**src/rtl/arb_mux_n_to_1.sv**
```systemverilog
// Registered N-to-1 multiplexer with internal fixed-priority or round-robin arbitration
// and valid/ready handshakes on every input channel and on the single output.
module arb_mux_n_to_1 #(
  parameter int WIDTH   = 16,
  parameter int NUM_IN  = 4,
  parameter int SEL_W   = 2,
  parameter int RR_MODE = 1
) (
  input  logic                    clk,
  input  logic                    rst_n,
  input  logic [NUM_IN*WIDTH-1:0] in_data,
  input  logic [NUM_IN-1:0]       in_valid,
  output logic [NUM_IN-1:0]       in_ready,
  output logic [WIDTH-1:0]        out_data,
  output logic [SEL_W-1:0]        out_sel,
  output logic                    out_valid,
  input  logic                    out_ready
);

  logic [WIDTH-1:0]  out_data_q, out_data_d;
  logic [SEL_W-1:0]  out_sel_q, out_sel_d;
  logic              out_valid_q, out_valid_d;
  logic [SEL_W-1:0]  rr_ptr_q, rr_ptr_d;

  logic              load;
  logic              found;
  logic [SEL_W-1:0]  gsel;
  logic [NUM_IN-1:0] grant;
  logic [WIDTH-1:0]  gdata;

  // Round-robin is two passes: first valid at or above rr_ptr, else lowest valid (the wrap).
  always_comb begin
    found = 1'b0;
    gsel  = '0;
    for (int c = 0; c < NUM_IN; c++) begin
      if (!found && in_valid[c] && (RR_MODE != 0) && (c >= int'(rr_ptr_q))) begin
        found = 1'b1;
        gsel  = SEL_W'(c);
      end
    end
    for (int c = 0; c < NUM_IN; c++) begin
      if (!found && in_valid[c]) begin
        found = 1'b1;
        gsel  = SEL_W'(c);
      end
    end
  end

  always_comb begin
    grant = '0;
    gdata = '0;
    for (int c = 0; c < NUM_IN; c++) begin
      if (found && (gsel == SEL_W'(c))) begin
        grant[c] = 1'b1;
        gdata    = in_data[c*WIDTH +: WIDTH];
      end
    end
  end

  assign load     = !out_valid_q || out_ready;
  assign in_ready = (rst_n && load) ? grant : '0;

  always_comb begin
    out_data_d  = out_data_q;
    out_sel_d   = out_sel_q;
    out_valid_d = out_valid_q;
    rr_ptr_d    = rr_ptr_q;
    if (load) begin
      out_valid_d = found;
      if (found) begin
        out_data_d = gdata;
        out_sel_d  = gsel;
        if (RR_MODE != 0) begin
          rr_ptr_d = (gsel == SEL_W'(NUM_IN - 1)) ? '0 : gsel + SEL_W'(1);
        end
      end
    end
  end

  always_ff @(posedge clk) begin
    if (!rst_n) begin
      out_data_q  <= '0;
      out_sel_q   <= '0;
      out_valid_q <= 1'b0;
      rr_ptr_q    <= '0;
    end else begin
      out_data_q  <= out_data_d;
      out_sel_q   <= out_sel_d;
      out_valid_q <= out_valid_d;
      rr_ptr_q    <= rr_ptr_d;
    end
  end

  assign out_data  = out_data_q;
  assign out_sel   = out_sel_q;
  assign out_valid = out_valid_q;

endmodule
```
**config.mk**
```make
export PLATFORM = asap7
export DESIGN_NAME = arb_mux_n_to_1
export DESIGN_NICKNAME = d
export VERILOG_FILES = /design/src/rtl/arb_mux_n_to_1.sv
export SDC_FILE = /design/constraint.sdc
export NUM_CORES = 1
export LEC_CHECK = 0
export BUFFER_PORTS_ARGS = -buffer_cell BUFx3_ASAP7_75t_R
export CAP_MARGIN = 20
export CORE_MARGIN = 2
export CORE_UTILIZATION = 24
export CORNER = TC
export CTS_BUF_LIST = BUFx16f_ASAP7_75t_R
export DETAILED_ROUTE_END_ITERATION = 10
export GPL_TIMING_DRIVEN = 0
export HOLD_SLACK_MARGIN = 10.0
export PLACE_DENSITY = 0.55
export SLEW_MARGIN = 20
export SYNTH_ARGS = -nofsm -noshare
export SYNTH_HDL_FRONTEND = slang
export SYNTH_SLANG_ARGS = --single-unit
```
**constraint.sdc**
```tcl
# times in ps, capacitances in fF
create_clock -name clk -period 360 [get_ports clk]
set_clock_uncertainty 10 [all_clocks]
set_input_delay 36 -clock clk [delete_from_list [all_inputs] [get_ports clk]]
set_output_delay 36 -clock clk [all_outputs]
set_load 3 [all_outputs]
```
# After elaboration in Yosys (flattened, before gate mapping)
# Index checks and enable logic that the tools add are counted.
[word_totals]
wordCells = 62
output_inout_bits = 23
ff_bits = 21
[op_classes]
n_lt_le_gt_ge = 3
n_mux = 25
n_addsub = 1
n_eq_ne = 3
reduce_logical = 26
[op_table]
columns = ["op", "count"]
rows = [
  ["$mux W16", 4],
  ["$logic_and A1 B1 Y1", 15],
  ["$mux W2", 7],
  ["$mux W1", 13],
  ["$logic_not A1 Y1", 8],
  ["$eq A2 B2 Y1 const B", 2],
  ["$ge A1 B2 Y1 const A", 2],
  ["$mux W4", 1],
  ["$add A2 B1 Y2 const B", 1],
  ["$eq A2 B1 Y1 const B", 1],
  ["$ge A2 B2 Y1 const A", 1],
  ["$logic_not A2 Y1", 1],
  ["$reduce_and A2 Y1", 1],
  ["$logic_or A1 B1 Y1", 1],
]

# Logic depth before layout (Yosys ltp)
# Gate-level depths: netlist (run 1).
[logic_depth]
ltp_word = 32
depth_mapped = 8
depth_no_buf = 5

# Worst setup path before layout (run 1)
# OpenSTA, ideal clock, no wires.
[synth_path]
path_kind = "reg-to-reg"
start = "register rr_ptr_q[1]"
end = "register out_data_q[10] (netlist: out_data[10])"
t_required_ps = 343.2
slack_ps = 88.9
setup_time_ps = 6.8
path_stages_with_launch = 9
arrival_time_ps = 254.3
period_less_slack_ps = 271.1
path_cell_list = "DFFHQNx1 > BUFx6f > AND2x4 > AO21x1 > AO32x1 > BUFx6f > BUFx12f > AO222x2 > OA211x2"
[synth_between]
elab_chain_cells = 32
elab_cells_between_ends = 48
cone_classes = "order compare: 3; eq/ne: 3; mux: 19; reduce/logical: 23"
[synth_rtl]
columns = ["item", "line", "source"]
rows = [
  ["start: declaration", "23", "logic [SEL_W-1:0] rr_ptr_q, rr_ptr_d;"],
  ["start signal: assignment", "90", "rr_ptr_q <= rr_ptr_d;"],
  ["$ge A1 B2 Y1", "36", "if (!found && in_valid[c] && (RR_MODE != 0) && (c >= int'(rr_ptr_q))) begin"],
  ["$logic_and A1 B1 Y1", "36", ""],
  ["$mux W1", "36", ""],
  ["$logic_not A1 Y1", "36", ""],
  ["$logic_and A1 B1 Y1 (2 in a row)", "36", ""],
  ["$mux W1", "36", ""],
  ["$logic_not A1 Y1", "36", ""],
  ["$logic_and A1 B1 Y1 (2 in a row)", "36", ""],
  ["[... 11 more ...]", "--", ""],
  ["$logic_and A1 B1 Y1", "42", "if (!found && in_valid[c]) begin"],
  ["$mux W1", "42", ""],
  ["$logic_not A1 Y1", "42", ""],
  ["$logic_and A1 B1 Y1", "42", ""],
  ["$mux W2", "42", ""],
  ["$logic_not A2 Y1", "53", "if (found && (gsel == SEL_W'(c))) begin"],
  ["$logic_and A1 B1 Y1", "53", ""],
  ["$mux W16 (4 in a row)", "53", ""],
  ["end signal: assignment", "87", "out_data_q <= out_data_d;"],
  ["end: declaration", "20", "logic [WIDTH-1:0] out_data_q, out_data_d;"],
]
# Parallel ways exist; a longest one is shown, timed or not.
# A chain may end at the register's enable or synchronous reset.

# Worst setup path after layout (run 1)
[layout_path]
start = "register rr_ptr_q[1]"
end = "output in_ready[0]"
[layout_between]
elab_chain_cells = 30
elab_cells_between_ends = 39
cone_classes = "order compare: 3; mux: 17; reduce/logical: 19"
[layout_rtl]
columns = ["item", "line", "source"]
rows = [
  ["$ge A1 B2 Y1", "36", ""],
  ["$logic_and A1 B1 Y1", "36", ""],
  ["$mux W1", "36", ""],
  ["$logic_not A1 Y1", "36", ""],
  ["$logic_and A1 B1 Y1 (2 in a row)", "36", ""],
  ["$mux W1", "36", ""],
  ["$logic_not A1 Y1", "36", ""],
  ["$logic_and A1 B1 Y1 (2 in a row)", "36", ""],
  ["[... 12 more ...]", "--", ""],
  ["$mux W1", "42", ""],
  ["$logic_not A1 Y1", "42", ""],
  ["$logic_and A1 B1 Y1", "42", ""],
  ["$mux W2", "42", ""],
  ["$logic_not A2 Y1", "53", ""],
  ["$logic_and A1 B1 Y1 (*)", "53", ""],
  ["$mux W1 (*)", "53", ""],
  ["$mux W4 (*)", "61", "assign in_ready = (rst_n && load) ? grant : '0;"],
  ["end: declaration", "13", "output logic [NUM_IN-1:0] in_ready,"],
]
# Every way passes the cells marked *; elsewhere a longest branch is shown, timed or not.

==> summary.md, run 1 <==
| Metric | Value |
|---|---|
| Outcome | `complete, no violations` |
| Int Pwr | `0.000219 W` |
| Hold Buf Count CTS | `0` |
| FF-to-FF setup slack | `about 75 ps` |
| CP arrival | `290 ps` |
| H-tree depth | `1` |
| I/O Buffers | `91` |
| Detail Placement HPWL | `707 µm` |
| Crit path largest cell delay | `52 ps` |
| Dpl ws | `66.2 ps` |
| Starting Density | `0.250` |
| DRC Markers | `0` |
| Clock power frac | `0.282` |
| XOR/XNOR Fraction of Synth Area | `0` |
| Final Hold Viols | `0` |
| Worst Hold Class | `in -> reg` |
| Slew @ Worst Pin | `79.1 ps` |
| Comb pwr share | `0.439` |
| Rows | `37` |
| Post-synthesis compound-gate area fraction | `0.420` |
| Fmax | `2980 MHz` |
| Adder-Cell Fraction of Synth Area | `0` |
| Antenna Violating Nets Remaining | `0` |
| Fillers | `548` |
| CP max-delay cell | `DFFHQNx1` |
| Crit share post-route | `0.933` |
| Post-synthesis cell count | `218` |
| CP Launch Type | `flop` |
| Synthesized area per cell | `0.117 µm²` |
| Worst EP required | `~310 ps` |
| Clk root buf | `BUFx16f` |
| RR Endpoint | `out_data[10]$_SDFFE_PN0P_` |
| Synth Cell Area | `25.5 µm²` |
| PD cells | `8370 mW/mm²` |
| Final Worst Setup Slack | `24.2 ps` |
| Crit path max fanout | `10` |
| Sw Share | `0.287` |
| Boundary Pins | `94` |
| Area occupied by registers | `6.12 µm²` |
| Setup_tns | `0 ps` |
| Multi-input gate area | `around 16 µm²` |
| IR drop worst, VDD | `0.00204 V` |
| Final min period | `336 ps` |
| Most common cell on crit path | `BUFx6f` |
| End of the critical path | `in_ready[0]` |
| Ant diodes | `0` |
| CP Cell Sequence | `BUFx6f, AND2x4, AO21x1, AO32x1, BUFx6f, BUFx12f, OA211x2, BUFx3` |
| Via count | `between 2000 and 2500` |
| Worst Setup SP | `rr_ptr_q[1]$_SDFFE_PN0P_` |
| Final setup fails | `0` |
| Reg2reg start | `rr_ptr_q[1]$_SDFFE_PN0P_` |
| Synth async-reset ratio | `0` |
| Syn Nets | `between 200 and 300` |
| Drt via density | `6.25` |
| Leakage | `33.7 nW` |
| GRT Resource Usage Total | `0.0489` |
| Worst-skew pair later-pin latency | `roughly 37 ps` |
| Cts repair resizes | `0` |
| Avg WL per Cell | `2.22 µm` |
| CTS clk-pin slew, worst paths | `11 ps` |
| Type of the worst setup path | `reg -> out` |
| Synth cell types | `25` |
| Yosys warning count | `1` |
| Simple-gate portion of the synthesized area | `0.223` |
| Post-CTS setup buffers | `0` |
| Largest net degree at the start of global routing | `13` |
| Synth Flop Type | `DFFHQNx1` |
| Placer congestion estimate | `0.553` |
| Total iterations of the first detailed-routing run | `3` |
| MaxCap Viol Count | `0` |
| Worst Reg-to-Reg Cells | `8` |
| Max transition margin | `0.753` |
| First-pass GRT wire length | `between 1 and 1.5 mm` |
| Share of power burned in registers | `0.279` |
| Worst-case clock buffer depth | `2` |
| FF+latch count, synth | `21` |
| Die height | `approximately 14 µm` |
| Vias in the first global route | `2360` |
| Fraction of layout cells with a size suffix above 1 | `0.681` |
| WL final | `between 800 and 900 µm` |
| Kind of end point of the critical path | `output port` |
| Clock buffer count from CTS | `3` |
| DRT iter0 DRCs | `50` |
| Largest family of logic cells by synthesized area | `compound AO/OA/AOI/OAI gates` |
| Die footprint | `roughly 200 µm²` |
| Remaining Overflow, GRT | `0` |
| Core Region | `between 100 and 150 µm²` |
| Slew Viols, Final | `0` |
| Psw | `~0.000088 W` |
| Clk sinks | `21` |
| P&R area growth vs syn | `43.7%` |
| Width of the die | `14.3 µm` |
| RSZ-0062 raised after global routing | `no` |
| CTS tree | `done` |
| Seq/Total Area, Yosys | `0.240` |
| Final nets | `approximately 390` |
state kept, by name, indices dropped and copies added, names as in the netlist:
| signal | flops |
|---|---|
| out_data | 16 |
| out_sel | 2 |
| out_valid | 1 |
| rr_ptr_q | 2 |
cell type report:
class	count	area share
inverters	25	0.0303
flip-flops and latches	21	0.167
plain buffers	17	0.0510
well taps	74	0.0589
repair buffers	91	0.217
clock buffers	3	0.0263
clock inverters	1	0.00159
multi-input cells	155	0.447
stage by stage:
stage          cells  area, µm²   util  power (W)  hold WS [ps]
2_1_floorplan    218       25.5      -   0.000181          36.4
3_3_place_gp     383       35.6  0.349   0.000223          48.7
3_5_place_dp     383       35.6  0.349   0.000223          48.9
4_1_cts          387       36.6  0.359   0.000309          15.9
5_1_grt          387       36.6  0.359   0.000317          17.1
6_report         387       36.6  0.359   0.000307          16.6
Yosys cell counts (4+ instances only):
| library cell | number | area, µm² |
|---|---|---|
| OA21x2 | 25 | 2.55 |
| INVx1 | 24 | 1.05 |
| AND2x2 | 21 | 1.84 |
| DFFHQNx1 | 21 | 6.12 |
| AO21x1 | 20 | 1.75 |
| OA211x2 | 19 | 2.22 |
| OR3x1 | 19 | 1.66 |
| OR2x2 | 17 | 1.49 |
| AO222x2 | 16 | 2.80 |
| BUFx2 | 6 | 0.437 |
| BUFx3 | 4 | 0.350 |
| BUFx6f | 4 | 0.583 |
| OAI21x1 | 4 | 0.467 |
metal layers:
metal  track usage  vias to the layer above  routed length [µm]
M7               0                        -                   0
M3          0.0905                      134                 370
M4          0.0150                       81                  55
M6               0                        0                   0
M5          0.0476                        0                 137
M2          0.0889                     1219                 296
M1               -                      985                   -
power groups by stage:
stage	clock network, W	logic [W]	registers, W
2_1_floorplan	0	0.0000939	0.0000869
3_3_place_gp	0	0.000136	0.0000872
3_5_place_dp	0	0.000136	0.0000872
4_1_cts	0.0000876	0.000136	0.0000856
5_1_grt	0.0000901	0.000141	0.0000859
6_report	0.0000864	0.000135	0.0000856
worst min path at each step:
stage / from / endpoint / slack (ps) / cells after the start
floorplan: rst_n / out_sel[0]$_SDFFE_PN0P_ / 36 / 2
global placement: out_sel[0]$_SDFFE_PN0P_ / out_sel[0]$_SDFFE_PN0P_ / 49 / 1
detailed placement: out_sel[0]$_SDFFE_PN0P_ / out_sel[0]$_SDFFE_PN0P_ / 49 / 1
CTS: rst_n / out_sel[0]$_SDFFE_PN0P_ / 16 / 3
global route: rst_n / out_sel[0]$_SDFFE_PN0P_ / 17 / 3
finish: rst_n / out_sel[0]$_SDFFE_PN0P_ / 17 / 3
cell usage in the layout (no fill, tap or decap), drive strengths merged:
master,Yosys,layout
AND2,22,22
AO21,20,20
AO22,1,1
AO222,16,16
AO32,1,1
AOI21,3,3
AOI211,1,1
BUF,17,111
DFFHQN,21,21
INV,25,26
NAND2,2,2
NOR2,3,3
OA21,25,25
OA211,19,19
OA22,1,1
OAI21,4,4
OR2,17,17
OR3,19,19
OR4,1,1
cell families (layout without fill, tap and decap cells):
logic type      Yosys count  in the layout
buf+inv                  42            137
simple gates             64             64
flops                    21             21
compound gates           91             91
worst max-delay path, delay by kind of cell, from the launching register on:
kind,cells,cell delay [ps]
AO/OA/AOI/OAI,3,83
flip-flops,1,52
AND/OR/NAND/NOR,1,21
buffers and inverters,4,92
Power figures use the tool's default switching activity.
==> inputs of run 2 (changes only) <==
--- a/config.mk
+++ b/config.mk
@@ -7,7 +7,7 @@
 export LEC_CHECK = 0
 export BUFFER_PORTS_ARGS = -buffer_cell BUFx3_ASAP7_75t_R
 export CAP_MARGIN = 20
-export CORE_MARGIN = 2
+export CORE_MARGIN = 0.5
 export CORE_UTILIZATION = 24
 export CORNER = TC
 export CTS_BUF_LIST = BUFx16f_ASAP7_75t_R
==> summary.md, run 2 (synthesis gave the netlist of run 1 again) <==
| Metric | Value |
|---|---|
| DRT iter0 DRCs | `68 (was 50)` |
| Worst Setup SP | `rr_ptr_q[1]$_SDFFE_PN0P_ (unchanged)` |
| IR drop worst, VDD | `0.00220 V (was 0.00204 V)` |
| Vias in the first global route | `2447 (was 2360)` |
| Post-CTS setup buffers | `0 (unchanged)` |
| MaxCap Viol Count | `0 (unchanged)` |
| Worst-case clock buffer depth | `2 (unchanged)` |
| Worst-skew pair later-pin latency | `37 ps (about the same)` |
| Starting Density | `0.242 (was 0.250)` |
| Type of the worst setup path | `reg -> out (unchanged)` |
| P&R area growth vs syn | `44.0% (was 43.7%)` |
| Max transition margin | `0.744 (was 0.753)` |
| Placer congestion estimate | `0.528 (was 0.553)` |
| Fraction of layout cells with a size suffix above 1 | `0.681 (unchanged)` |
| Max reg flops | `16 (unchanged)` |
| Leading cell types in the layout, fill and taps excluded | `BUFx3, OA21x2, INVx1, AND2x2, DFFHQNx1 (unchanged)` |
| Leakage | `33.7 nW (unchanged)` |
| Rows | `38 (was 37)` |
| Worst Reg-to-Reg Cells | `8 (unchanged)` |
| RR Endpoint | `out_data[12]$_SDFFE_PN0P_ (was out_data[10]$_SDFFE_PN0P_)` |
| Fmax | `2990 MHz (was 2980 MHz)` |
| Final core utilization | `0.348 (was 0.359)` |
| CP arrival | `289 ps (was 290 ps)` |
| RSZ-0062 raised after global routing | `no (unchanged)` |
| Hold_sp | `rst_n (unchanged)` |
| Remaining Overflow, GRT | `0 (unchanged)` |
| Crit path max fanout | `10 (unchanged)` |
| Die footprint | `128 µm² (was 205 µm²)` |
| Total iterations of the first detailed-routing run | `2 (was 3)` |
| Final nets | `385 (unchanged)` |
| Boundary Pins | `94 (unchanged)` |
| Slew @ Worst Pin | `81.9 ps (was 79.1 ps)` |
| Kind of end point of the critical path | `output port (unchanged)` |
| Worst EP required | `314 ps (about the same)` |
| Detail Placement HPWL | `567 µm (was 707 µm)` |
| Worst Hold Class | `in -> reg (unchanged)` |
| Reg2reg start | `rr_ptr_q[1]$_SDFFE_PN0P_ (unchanged)` |
| Antenna Violating Nets Remaining | `0 (unchanged)` |
| GRT Resource Usage Total | `0.0705 (was 0.0489)` |
| Ant diodes | `0 (unchanged)` |
| Final setup fails | `0 (unchanged)` |
| Hold Buf Count CTS | `0 (unchanged)` |
| FF-to-FF setup slack | `75 ps (about the same)` |
| H-tree depth | `1 (unchanged)` |
| WL final | `720 µm (was 859 µm)` |
| Most common cell after layout, fill and taps aside | `BUFx3 (unchanged)` |
| Cts repair resizes | `0 (unchanged)` |
| Clock buffer count from CTS | `3 (unchanged)` |
| Largest net degree at the start of global routing | `13 (unchanged)` |
| DRC Markers | `0 (unchanged)` |
| PD cells | `8370 mW/mm² (about the same)` |
| Hold Path End | `out_sel[0]$_SDFFE_PN0P_ (unchanged)` |
| Avg WL per Cell | `1.85 µm (was 2.22 µm)` |
| I/O Buffers | `91 (unchanged)` |
| Hold path depth | `3 (unchanged)` |
| Crit share post-route | `0.930 (was 0.933)` |
| Core Region | `105 µm² (was 102 µm²)` |
| Via count | `2448 (was 2419)` |
| Outcome | `complete, no violations (unchanged)` |
| Clk sinks | `21 (unchanged)` |
| Clk root buf | `BUFx16f (unchanged)` |
| Width of the die | `11.3 µm (was 14.3 µm)` |
| Final Hold Viols | `0 (unchanged)` |
| CTS tree | `done (unchanged)` |
| Die height | `11.3 µm (was 14.3 µm)` |
| Slew Viols, Final | `0 (unchanged)` |
| Setup_tns | `0 ps (unchanged)` |
| Final min period | `335 ps (was 336 ps)` |
| Drt via density | `6.29 (was 6.25)` |
| First-pass GRT wire length | `1.11 mm (was 1.26 mm)` |
| CTS clk-pin slew, worst paths | `11 ps (about the same)` |
| CP Launch Type | `flop (unchanged)` |
## run 2: cell counts in the layout (fill, tap and decap cells not counted)
Identical to the previous run, type by type.
## run 2: final cells by class
cell class | instances | area (µm²)
clock inverters | 1 | 0.0583
clock buffers | 3 | 0.962
multi-input cells | 155 | 16.4
flip-flops and latches | 21 | 6.12
inverters | 25 | 1.11
fillers | 552 | 68.6
well taps | 76 | 2.22
plain buffers | 17 | 1.87
repair buffers | 91 | 7.96
## run 2: where the power goes
group          internal, W  switching [W]
combinational    0.0000776      0.0000568
sequential       0.0000825     0.00000311
clock            0.0000585      0.0000284
total             0.000219      0.0000884
## run 2: layer usage
layer	share of wire	routed length, µm	vias up	GRT usage
M3	0.48	346	139	0.146
M6	0	0	0	0
M4	0.064	46	82	0.0168
M2	0.38	270	1242	0.149
M5	0.079	57	0	0.0308
M1	-	-	985	-
M7	0	0	-	0
## run 2: per-stage QoR
step	hold slack [ps]	instances	power (W)	cell area (µm²)	setup slack [ps]
floorplan	36.4	218	0.000181	25.5	88.9
global placement	48.8	385	0.000222	35.6	67.2
detailed placement	49.0	385	0.000222	35.6	66.9
CTS	16.0	389	0.000309	36.7	24.6
global route	19.6	389	0.000317	36.7	19.7
finish	16.5	389	0.000307	36.7	25.0
## run 2: worst max path at each step
| stage | endpoint | slack, ps |
|---|---|---|
| 2_1_floorplan | out_data[10]$_SDFFE_PN0P_ | 89 |
| 3_3_place_gp | in_ready[0] | 67 |
| 3_5_place_dp | in_ready[0] | 67 |
| 4_1_cts | in_ready[0] | 25 |
| 5_1_grt | in_ready[0] | 20 |
| 6_report | in_ready[0] | 25 |
## run 2: worst max-delay path, stage by stage (launching register included)
cell and delay, ps:
DFFHQNx1 52, BUFx6f 26, AND2x4 21, AO21x1 20, AO32x1 32, BUFx6f 23
BUFx12f 21, OA211x2 31, BUFx3 22
